[config.mk]
export PLATFORM = asap7
export DESIGN_NAME = mem_arbiter_flat
export DESIGN_NICKNAME = d
export VERILOG_FILES = /design/src/rtl/cpu_types_pkg.sv /design/src/rtl/mem_arbiter_if.sv /design/src/rtl/mem_arbiter.sv /design/src/flat_wrapper.sv
export SDC_FILE = /design/constraint.sdc
export NUM_CORES = 1
export LEC_CHECK = 0
export BUFFER_PORTS_ARGS = -buffer_cell BUFx2_ASAP7_75t_R
export CORE_MARGIN = 0.75
export CORE_UTILIZATION = 45
export CORNER = TC
export DETAILED_ROUTE_END_ITERATION = 8
export GPL_TIMING_DRIVEN = 0
export PLACE_DENSITY = 0.73
export SLEW_MARGIN = 20
export SYNTH_ARGS = -nofsm -noshare
export SYNTH_HDL_FRONTEND = slang
export SYNTH_SLANG_ARGS = --single-unit
[constraint.sdc]
# times in ps, capacitances in fF
create_clock -name CLK -period 480 [get_ports CLK]
set_input_delay 24 -clock CLK [delete_from_list [all_inputs] [get_ports CLK]]
set_output_delay 24 -clock CLK [all_outputs]
set_load 0.5 [all_outputs]
[src/rtl/cpu_types_pkg.sv]
// Shared CPU-side type definitions: RAM handshake status, arbiter states and requester identity.
package cpu_types_pkg;

    typedef enum logic [1:0] {
        FREE   = 2'd0,
        BUSY   = 2'd1,
        ACCESS = 2'd2,
        ERROR  = 2'd3
    } ramstate_t;

    typedef enum logic [1:0] {
        IDLE = 2'd0,
        IREQ = 2'd1,
        DREQ = 2'd2,
        DONE = 2'd3
    } arb_state_t;

    typedef enum logic {
        INSTR = 1'b0,
        DATA  = 1'b1
    } requester_t;

endpackage

[src/rtl/mem_arbiter_if.sv]
// Bundle of requester-side and RAM-side signals around the memory arbiter.
interface mem_arbiter_if #(
    parameter int ADDR_W = 32,
    parameter int DATA_W = 32
);
    import cpu_types_pkg::*;

    logic              iREN;
    logic [ADDR_W-1:0] iaddr;
    logic              dREN;
    logic              dWEN;
    logic [ADDR_W-1:0] daddr;
    logic [DATA_W-1:0] dstore;
    logic              ihit;
    logic              dhit;
    logic [DATA_W-1:0] iload;
    logic [DATA_W-1:0] dload;
    logic              err;
    logic              fault;
    logic              ramREN;
    logic              ramWEN;
    logic [ADDR_W-1:0] ramaddr;
    logic [DATA_W-1:0] ramstore;
    logic [DATA_W-1:0] ramload;
    ramstate_t         ramstate;

    // slave: the arbiter itself
    modport slave (
        input  iREN, iaddr, dREN, dWEN, daddr, dstore, ramload, ramstate,
        output ihit, dhit, iload, dload, err, fault,
        output ramREN, ramWEN, ramaddr, ramstore
    );

    // master: the surrounding datapath and RAM model
    modport master (
        output iREN, iaddr, dREN, dWEN, daddr, dstore, ramload, ramstate,
        input  ihit, dhit, iload, dload, err, fault,
        input  ramREN, ramWEN, ramaddr, ramstore
    );

endinterface

[src/rtl/mem_arbiter.sv]
// Shares one RAM port between instruction fetch and data access, one latched request at a time,
// with alternating priority on contention and a timeout guard against a hung RAM.
module mem_arbiter
    import cpu_types_pkg::*;
#(
    parameter int ADDR_W  = 32,
    parameter int DATA_W  = 32,
    parameter int TIMEOUT = 16
) (
    input  logic         CLK,
    input  logic         RST,
    mem_arbiter_if.slave bus
);

    localparam int              CNT_W    = $clog2(TIMEOUT);
    localparam logic [CNT_W-1:0] CNT_LAST = CNT_W'(TIMEOUT - 1);

    arb_state_t        state;
    arb_state_t        next_state;
    requester_t        last_grant;
    logic [ADDR_W-1:0] addr_r;
    logic [DATA_W-1:0] store_r;
    logic [DATA_W-1:0] iload_r;
    logic [DATA_W-1:0] dload_r;
    logic              wr_r;
    logic              bad_op_r;
    logic              err_r;
    logic              fault_r;
    logic [CNT_W-1:0]  cnt;

    logic i_pend;
    logic d_pend;
    logic grant_data;
    logic in_req;
    logic done_ok;
    logic done_bad;
    logic ram_ren;
    logic ram_wen;

    assign i_pend     = bus.iREN;
    assign d_pend     = bus.dREN | bus.dWEN;
    // On contention the requester that did not win last time goes first.
    assign grant_data = d_pend && (!i_pend || (last_grant == INSTR));
    assign in_req     = (state == IREQ) || (state == DREQ);
    assign done_ok    = (bus.ramstate == ACCESS);
    assign done_bad   = (bus.ramstate == ERROR) || (cnt == CNT_LAST);

    always_ff @(posedge CLK or posedge RST) begin
        if (RST) begin
            state <= IDLE;
        end else begin
            state <= next_state;
        end
    end

    always_comb begin
        next_state = state;
        ram_ren    = 1'b0;
        ram_wen    = 1'b0;
        case (state)
            IDLE: begin
                if (i_pend || d_pend) begin
                    next_state = grant_data ? DREQ : IREQ;
                end
            end
            IREQ: begin
                ram_ren = 1'b1;
                if (done_ok || done_bad) begin
                    next_state = DONE;
                end
            end
            DREQ: begin
                ram_wen = wr_r;
                ram_ren = !wr_r;
                if (done_ok || done_bad) begin
                    next_state = DONE;
                end
            end
            DONE: next_state = IDLE;
            default: next_state = IDLE;
        endcase
    end

    always_ff @(posedge CLK or posedge RST) begin
        if (RST) begin
            last_grant <= INSTR;
            addr_r     <= '0;
            store_r    <= '0;
            iload_r    <= '0;
            dload_r    <= '0;
            wr_r       <= 1'b0;
            bad_op_r   <= 1'b0;
            err_r      <= 1'b0;
            fault_r    <= 1'b0;
            cnt        <= '0;
        end else begin
            case (state)
                IDLE: begin
                    cnt   <= '0;
                    err_r <= 1'b0;
                    if (i_pend || d_pend) begin
                        last_grant <= grant_data ? DATA : INSTR;
                        addr_r     <= grant_data ? bus.daddr : bus.iaddr;
                        store_r    <= grant_data ? bus.dstore : '0;
                        // Read and write together is resolved as a write, flagged at completion.
                        wr_r       <= grant_data && bus.dWEN;
                        bad_op_r   <= grant_data && bus.dREN && bus.dWEN;
                    end
                end
                IREQ, DREQ: begin
                    cnt <= cnt + 1'b1;
                    if (done_ok) begin
                        err_r <= bad_op_r;
                        if (bad_op_r) begin
                            fault_r <= 1'b1;
                        end
                        if (!wr_r) begin
                            if (state == IREQ) begin
                                iload_r <= bus.ramload;
                            end else begin
                                dload_r <= bus.ramload;
                            end
                        end
                    end else if (done_bad) begin
                        err_r   <= 1'b1;
                        fault_r <= 1'b1;
                    end
                end
                DONE: cnt <= '0;
                default: cnt <= '0;
            endcase
        end
    end

    assign bus.ramREN   = ram_ren;
    assign bus.ramWEN   = ram_wen;
    assign bus.ramaddr  = in_req ? addr_r : '0;
    assign bus.ramstore = in_req ? store_r : '0;
    assign bus.ihit     = (state == DONE) && (last_grant == INSTR);
    assign bus.dhit     = (state == DONE) && (last_grant == DATA);
    assign bus.err      = (state == DONE) && err_r;
    assign bus.fault    = fault_r;
    assign bus.iload    = iload_r;
    assign bus.dload    = dload_r;

endmodule

[src/flat_wrapper.sv]
// flat-port wrapper written by rule: the top's interface ports become plain ports
module mem_arbiter_flat import cpu_types_pkg::*;
#(
    parameter int ADDR_W  = 32,
    parameter int DATA_W  = 32,
    parameter int TIMEOUT = 16
)
  (CLK, RST, bus_iREN, bus_iaddr, bus_dREN, bus_dWEN, bus_daddr, bus_dstore, bus_ramload, bus_ramstate, bus_ihit, bus_dhit, bus_iload, bus_dload, bus_err, bus_fault, bus_ramREN, bus_ramWEN, bus_ramaddr, bus_ramstore);
  mem_arbiter_if #(.ADDR_W(ADDR_W), .DATA_W(DATA_W)) bus_i ();
  input  logic CLK;
  input  logic RST;
  input wire logic [$bits(bus_i.iREN)-1:0] bus_iREN;
  input wire logic [$bits(bus_i.iaddr)-1:0] bus_iaddr;
  input wire logic [$bits(bus_i.dREN)-1:0] bus_dREN;
  input wire logic [$bits(bus_i.dWEN)-1:0] bus_dWEN;
  input wire logic [$bits(bus_i.daddr)-1:0] bus_daddr;
  input wire logic [$bits(bus_i.dstore)-1:0] bus_dstore;
  input wire logic [$bits(bus_i.ramload)-1:0] bus_ramload;
  input wire logic [$bits(bus_i.ramstate)-1:0] bus_ramstate;
  output wire logic [$bits(bus_i.ihit)-1:0] bus_ihit;
  output wire logic [$bits(bus_i.dhit)-1:0] bus_dhit;
  output wire logic [$bits(bus_i.iload)-1:0] bus_iload;
  output wire logic [$bits(bus_i.dload)-1:0] bus_dload;
  output wire logic [$bits(bus_i.err)-1:0] bus_err;
  output wire logic [$bits(bus_i.fault)-1:0] bus_fault;
  output wire logic [$bits(bus_i.ramREN)-1:0] bus_ramREN;
  output wire logic [$bits(bus_i.ramWEN)-1:0] bus_ramWEN;
  output wire logic [$bits(bus_i.ramaddr)-1:0] bus_ramaddr;
  output wire logic [$bits(bus_i.ramstore)-1:0] bus_ramstore;
  assign bus_i.iREN = bus_iREN;
  assign bus_i.iaddr = bus_iaddr;
  assign bus_i.dREN = bus_dREN;
  assign bus_i.dWEN = bus_dWEN;
  assign bus_i.daddr = bus_daddr;
  assign bus_i.dstore = bus_dstore;
  assign bus_i.ramload = bus_ramload;
  assign bus_i.ramstate = bus_ramstate;
  assign bus_ihit = bus_i.ihit;
  assign bus_dhit = bus_i.dhit;
  assign bus_iload = bus_i.iload;
  assign bus_dload = bus_i.dload;
  assign bus_err = bus_i.err;
  assign bus_fault = bus_i.fault;
  assign bus_ramREN = bus_i.ramREN;
  assign bus_ramWEN = bus_i.ramWEN;
  assign bus_ramaddr = bus_i.ramaddr;
  assign bus_ramstore = bus_i.ramstore;
  mem_arbiter #(.ADDR_W(ADDR_W), .DATA_W(DATA_W), .TIMEOUT(TIMEOUT)) u_core (.CLK(CLK), .RST(RST), .bus(bus_i));
endmodule
==> metrics.csv, run 1 <==
metric,value,unit
drv_cap,0,
cp_common_cell,BUFx3,
period_share,74.8,%
worst_path_max_delay_cell,DFFASRHQNx1,
firstDrtPassIters,3,
cp.arrival,335,ps
ios,269,
core,223,sq um
critPathCaptureType,primary output,
fin_tns_setup,0,ps
dieArea,273,sq um
rsz0062_at_grt,no,
clk_path_buf_depth,2,
cp-start-kind,flop,
grt_pass1_wl,4.36,mm
ys_seq_elements,139,
chipHeight,16.5,um
clk_pin_slew,15,ps
nets,1560,
layout_common_cells,"BUFx2, DFFASRHQNx1, TIEHIx1",
drive_above_1_share,56.1,%
htreeDepth,4,
grtUsageTotal,12.1,%
cts_made_buffers,17,
slowest_delay,60,ps
num_vias,9605,
place_congestion,0.553,
port-buffer-count,268,
synthCells,697,
tightest_slew,105,ps
hp-class,input port to flop,
antenna_cells,0,
final-instance-count-excl-fill,1548,
die_w,16.5,um
crit_buf_inv,4,
drtIter0Drc,136,
relSlewSlack,67.3,%
powerDensity,13000,nW/um^2
cts_root_buffer,BUFx4,
cts.sinks,139,
final_common_cell,BUFx2,
grt_max_degree,46,
detail_route.wl_per_cell,1.79,um
grt.overflow.total,0,
clock.fmax,2780,MHz
syn_area,102,sq um
postCtsHoldBufs,251,
syn_avg_cell_area,0.146,sq um
grt_util_m2,27.0,%
required,456,ps
yosysWarnings,1,
grt_util_m3,23.6,%
dp_hpwl,1.84,mm
hold_viol,0,
cp_max_fo,10,
area_growth,56.6,%
maxSlewViolCount,0,
clock_latency,83,ps
setup_violations,0,
postRouteAntennaNets,0,
cp_top_family,buffers and inverters,
synth_cell_type_count,30,
grt-busiest-layer,M2,
peakVddDrop,4.21,mV
critPathKind,flop to primary output,
seq_area_frac_synth,51.8,%
drc,0,
outcome,completed,
cts_resized,0,
final-seq-area,52.7,sq um
cts_setup_buffers,0,
grt_pass1_vias,9032,
start_util,45.6,%
period_needed,359,ps
fin_worst_skew,4.97,ps
viasPerCell,6.20,
path_cells,BUFx6f > OR2x2 > BUFx3 > NAND2x2 > BUFx3 > NOR2x1 > BUFx2,
multi_input_area,38.4,sq um
drt-total-wl,2.77,mm
dp.cells,1216,
cts_tree,done,
p_leak,120,nW
rows,55,
grt.m4_usage,5.30,%
fill_cells,1058,
cells in the mapped netlist:
master	number	area, sq um
DFFASRHQNx1	139	52.7
INVx1	104	4.55
OA21x2	103	10.5
NAND2x1	98	8.57
AND3x1	37	3.24
NOR2x1	37	3.24
BUFx2	35	2.55
AO21x1	34	2.97
AO32x1	33	3.85
OA211x2	32	3.73
BUFx3	9	0.787
BUFx12f	6	1.57
BUFx6f	4	0.583
OAI21x1	4	0.467
BUFx4f	3	0.350
AND2x2	2	0.175
OR2x2	2	0.175
OR3x1	2	0.175
OR5x1	2	0.233
AND2x4	1	0.146
AND4x1	1	0.102
AO22x1	1	0.131
AOI21x1	1	0.117
INVx2	1	0.0583
INVx4	1	0.0875
MAJx2	1	0.131
NAND2x2	1	0.146
TIEHIx1	1	0.0437
XNOR2x2	1	0.160
XOR2x2	1	0.160
final cells by class:
type | count | area share (%)
Buffer | 57 | 3.67
Clock buffer | 19 | 2.33
Clock inverter | 13 | 1.23
Inverter | 106 | 2.98
Multi-Input combinational cell | 394 | 24.1
Sequential cell | 139 | 33.1
Tap cell | 110 | 2.01
Tie cell | 139 | 3.82
Timing Repair Buffer | 571 | 26.7
per-layer routing:
| metal | wire [um] | vias to the layer above |
|---|---|---|
| M6 | 0 | 0 |
| M2 | 945 | 5072 |
| M4 | 394 | 127 |
| M5 | 95 | 0 |
| M1 | - | 3610 |
| M3 | 1340 | 796 |
| M7 | 0 | - |
kinds of logic after synthesis:
kind of cell | share of synthesized area (%)
AOI/OAI and AO/OA | 21.4
and+or+nand+nor | 15.9
buffers and inverters | 10.4
DFF | 51.8
xor gates and xnor gates | 0.315
adders and majority gates | 0.129
other | 0.0430
sequential cells by signal, indices dropped and copies added, names as in the netlist:
signal             count
u_core.err_r           1
u_core.cnt             4
u_core.bus.dload      32
u_core.state           2
u_core.wr_r            1
u_core.bus.iload      32
u_core.addr_r         32
u_core.store_r        32
u_core.bus.fault       1
u_core.bad_op_r        1
u_core.last_grant      1
report_power, final:
part | leakage [nW] | switching [mW] | internal (mW) | total, mW
clock network | 7.15 | 0.157 | 0.175 | 0.332
registers | 25.3 | 0.107 | 0.573 | 0.680
logic | 87.8 | 0.451 | 0.606 | 1.06
metrics by stage:
stage	power (mW)	setup WS (ps)	util [%]	area [sq um]	hold WS, ps
6_report	2.07	121	71.4	159	3.78
5_1_grt	2.15	112	71.4	159	2.63
4_1_cts	2.05	121	69.8	156	-20.4
2_1_floorplan	1.31	80.4	-	108	31.9
3_5_place_dp	1.61	212	59.1	132	39.2
3_3_place_gp	1.60	-42.0	58.5	130	50.8
worst min-delay path: cells and delay by family:
family | cells | cell delay (ps)
buf+inv | 2 | 25
simple gates | 3 | 51
path summary, 6_finish.rpt:
kind / start / end / slack [ps] / depth (start not counted)
min in group asynchronous: RST / u_core.addr_r[23] / 13 / 6
worst max-delay path: u_core.state[0] / bus_ramaddr[6] / 121 / 7
worst min-delay path: bus_ramstate[0] / u_core.bus.fault / 4 / 5
worst max register to register: u_core.state[0] / u_core.bus.dload[26] / 206 / 8
worst min register to register: u_core.bus.fault / u_core.bus.fault / 56 / 1
max in group asynchronous: RST / u_core.store_r[28] / 384 / 7
(Power assumes the default switching activity.)
==> inputs of run 2 (changes only) <==
Clock period 480 ps to 360 ps, I/O delays scaled along.
==> metrics.csv, run 2 (synthesis gave the netlist of run 1 again) <==
metric,value,unit
required,342,ps
hold_viol,0,
grt_max_degree,57,
hold_depth,4,
cts_tree,done,
clk_pin_slew,17,ps
dieArea,273,sq um
peakVddDrop,5.54,mV
period_needed,351,ps
clock_latency,83,ps
core,223,sq um
whs,0.944,ps
tightest_slew,232,ps
r2r_cells,8,
start_util,45.6,%
port-buffer-count,268,
fin_worst_skew,4.36,ps
grt_pass1_wl,4.41,mm
setup_violations,0,
num_vias,9581,
critPathCaptureType,primary output,
place_area,131,sq um
r2r-start,u_core.state[0],
drive_above_1_share,56.2,%
relSlewSlack,27.6,%
clock.fmax,2850,MHz
firstDrtPassIters,4,
drc,0,
r2r_slack,88,ps
powerDensity,17400,nW/um^2
dp_hpwl,1.84,mm
reg2reg_to,u_core.bus.dload[18],
drtIter0Drc,187,
chipHeight,16.5,um
outcome,completed,
place_congestion,0.556,
path_cells,BUFx6f > OR2x2 > BUFx3 > NAND2x2 > BUFx3 > NOR2x1 > BUFx2,
viasPerCell,6.18,
die_w,16.5,um
grtUsageTotal,12.2,%
nets,1563,
grt_pass1_vias,9143,
cts.sinks,139,
drv_cap,0,
layout_common_cells,"BUFx2, DFFASRHQNx1, TIEHIx1",
rsz0062_at_grt,yes,
cts_root_buffer,BUFx4,
htreeDepth,4,
cp_max_fo,10,
cp-start-kind,flop,
final_common_cell,BUFx2,
critPathKind,flop to primary output,
slowest_delay,60,ps
detail_route.wl_per_cell,1.80,um
hold_end,u_core.addr_r[14],
maxSlewViolCount,0,
drt-total-wl,2.80,mm
final_util,71.2,%
cp.arrival,333,ps
antenna_cells,0,
p_leak,120,nW
cts_made_buffers,17,
final_area,159,sq um
ios,269,
area_growth,56.0,%
worstHoldStart,bus_daddr[14],
cts_setup_buffers,0,
rows,55,
fin_ws,9.03,ps
grt.overflow.total,0,
worst_path_max_delay_cell,DFFASRHQNx1,
period_share,97.5,%
finalPower,2.76,mW
cp_common_cell,BUFx3,
clk_path_buf_depth,2,
postRouteAntennaNets,0,
hp-class,input port to flop,
post-place-ws,98.6,ps
-- run 2: changes by cell type in the layout (fill, tap and decap cells not counted), sizes merged --
cell,previous run,this run
BUF,647,652
CKINVDC,3,1
-- run 2: per-layer routing --
metal | wire length [um] | up-vias | global-route usage (%)
M1 | - | 3616 | -
M2 | 924 | 4999 | 25.8
M5 | 80 | 0 | 3.09
M6 | 0 | 0 | 0
M4 | 395 | 141 | 5.97
M7 | 0 | - | 0
M3 | 1400 | 825 | 25.0
-- run 2: stage by stage --
stage,setup TNS [ps],instances
finish,0,1551
global route,-7.18,1551
CTS,0,1497
detailed placement,0,1215
global placement,0,1213
floorplan,0,835
-- run 2: worst max path at each step --
stage                               start                    to  slack, ps  depth (start not counted)
final                     u_core.state[0]        bus_ramaddr[7]          9                          7
after global routing      u_core.state[0]       bus_ramaddr[19]         -2                          7
after CTS                 u_core.state[0]       bus_ramaddr[16]          9                          7
after detailed placement  u_core.state[0]       bus_ramaddr[26]         99                          7
after global placement                RST    u_core.store_r[10]         87                          2
after floorplan           u_core.state[0]  u_core.bus.dload[10]        123                          7
-- run 2: worst max-delay path: cells and delay by family, from the launching register on --
family | cells | cell delay, ps
AND/OR/NAND/NOR | 3 | 69
buffers and inverters | 4 | 115
flip-flops | 1 | 60
-- run 2: layout make-up --
cell class,count,area [sq um]
clock inverter,11,1.24
clock buffer,21,3.92
timing repair buffer,574,42.5
tap,110,3.21
fill,1086,64.3
multi-input combinational,394,38.4
inverter,106,4.75
sequential,139,52.7
buffer,57,5.88
tie,139,6.08
-- run 2: timing repair --
action	4_1_cts	5_1_grt
resized for setup	0	1
endpoints found under the hold margin	183	28
hold buffers	250	54
endpoints found under the setup margin	0	3
-- run 2: report_power, final --
part / internal (mW) / switching (mW) / total, mW / leakage, nW
clock: 0.238 / 0.199 / 0.438 / 7.02
sequential: 0.765 / 0.143 / 0.908 / 25.3
combinational: 0.810 / 0.605 / 1.42 / 87.5
==> inputs of run 3 (changes only) <==
Settings changed: BUFFER_PORTS_ARGS -buffer_cell BUFx2_ASAP7_75t_R to default, DONT_BUFFER_PORTS from default to 1, PLACE_DENSITY 0.73 to default.
Clock period 360 ps to 345 ps, I/O delays scaled along.
==> metrics.csv, run 3 (synthesis gave the netlist of run 1 again) <==
metric,value,unit
maxSlewViolCount,0,
final_common_cell,BUFx2,
drc,0,
final-instance-count-excl-fill,1382,
period_needed,332,ps
setup_violations,0,
grt_pass1_vias,7802,
final-seq-area,52.7,sq um
die_w,16.5,um
fin_worst_skew,4.77,ps
drtIter0Drc,134,
hold_depth,3,
grt.overflow.total,0,
clock_latency,83,ps
rows,55,
r2r_cells,7,
relSlewSlack,59.2,%
startpoint,u_core.state[0],
hp-class,input port to flop,
powerDensity,18800,nW/um^2
cts_made_buffers,17,
nets,1395,
p_leak,106,nW
fin_tns_setup,0,ps
cts.sinks,139,
ios,269,
firstDrtPassIters,4,
period_share,96.2,%
grtUsageTotal,11.0,%
clk_path_buf_depth,2,
grt_max_degree,60,
cp_max_fo,10,
cp.arrival,315,ps
r2r-start,u_core.state[0],
num_vias,8905,
cp-start-kind,flop,
drv_cap,0,
drive_above_1_share,50.4,%
hold_viol,0,
clk_pin_slew,14,ps
worstHoldStart,bus_iREN,
reg2reg_to,u_core.addr_r[3],
core,223,sq um
r2r_slack,62,ps
area_growth,43.7,%
tightest_slew,131,ps
cts_root_buffer,BUFx4,
detail_route.wl_per_cell,1.93,um
hold_end,u_core.last_grant,
chipHeight,16.5,um
viasPerCell,6.44,
multi_input_area,38.4,sq um
critPathCaptureType,primary output,
cts_tree,done,
layout_common_cells,"BUFx2, DFFASRHQNx1, TIEHIx1",
peakVddDrop,5.55,mV
outcome,completed,
finalPower,2.75,mW
critPathKind,flop to primary output,
required,328,ps
dp_hpwl,1.75,mm
postRouteAntennaNets,0,
grt_pass1_wl,3.92,mm
dieArea,273,sq um
cts_setup_buffers,0,
drt-total-wl,2.67,mm
cts_resized,0,
port-buffer-count,0,
antenna_cells,0,
fill_cells,1136,
clock.fmax,3010,MHz
htreeDepth,4,
dp.cells,947,
start_util,45.6,%
rsz0062_at_grt,yes,
place_congestion,0.570,
## run 3: cell types whose count changed in the layout (fill, tap and decap cells not counted), moves of 2 or more
| cell | delta |
|---|---|
| BUFx2 | -169 |
| INVx3 | +4 |
| INVx4 | -4 |
| INVx5 | +3 |
| BUFx10 | -2 |
## run 3: cell type report
class / instances / area share [%]
clock buffers: 18 / 2.35
flip-flops and latches: 139 / 36.1
repair buffers: 406 / 20.8
clock inverters: 13 / 0.938
well taps: 110 / 2.19
tie cells: 139 / 4.16
inverters: 106 / 3.25
multi-input cells: 394 / 26.3
plain buffers: 57 / 4.00
## run 3: power by group
| group | internal [mW] | total, mW | leakage (nW) | switching (mW) |
|---|---|---|---|---|
| Clock | 0.224 | 0.428 | 6.47 | 0.204 |
| Combinational | 0.767 | 1.37 | 74.7 | 0.607 |
| Sequential | 0.798 | 0.946 | 25.3 | 0.148 |
## run 3: repair_timing
action	CTS	global route
hold endpoints to repair	273	88
setup endpoints to repair	0	10
hold buffers	197	207
## run 3: worst max-delay path by stage
stage	endpoint	slack, ps
2_1_floorplan	u_core.bus.dload[10]	108
4_1_cts	bus_ramaddr[26]	11
3_3_place_gp	u_core.addr_r[10]	86
5_1_grt	bus_ramaddr[16]	0.4
6_report	bus_ramaddr[27]	13
3_5_place_dp	u_core.addr_r[11]	84
## run 3: metal layers
| layer | routed length, um | vias up | track usage, % |
|---|---|---|---|
| M7 | 0 | - | 0 |
| M3 | 1370 | 729 | 22.7 |
| M4 | 294 | 172 | 4.52 |
| M2 | 889 | 4723 | 22.6 |
| M5 | 117 | 2 | 3.99 |
| M6 | 0 | 0 | 0 |
| M1 | - | 3279 | - |
## run 3: stage by stage
| stage | utilization (%) | hold slack [ps] | worst slack [ps] | cell area, sq um |
|---|---|---|---|---|
| 6_report | 65.6 | 3.76 | 13.1 | 146 |
| 5_1_grt | 65.6 | 0.476 | 0.365 | 146 |
| 3_3_place_gp | 49.8 | 26.0 | 85.8 | 111 |
| 2_1_floorplan | - | 25.1 | 108 | 108 |
| 4_1_cts | 58.8 | -61.2 | 10.8 | 131 |
| 3_5_place_dp | 50.2 | 11.1 | 84.1 | 112 |
## run 3: critical path: stages, from the launching register on
cell and delay (ps):
DFFASRHQNx1 60, BUFx6f 27, OR2x2 25, BUFx3 27, NAND2x2 29, BUFx3 40
NOR2x1 19
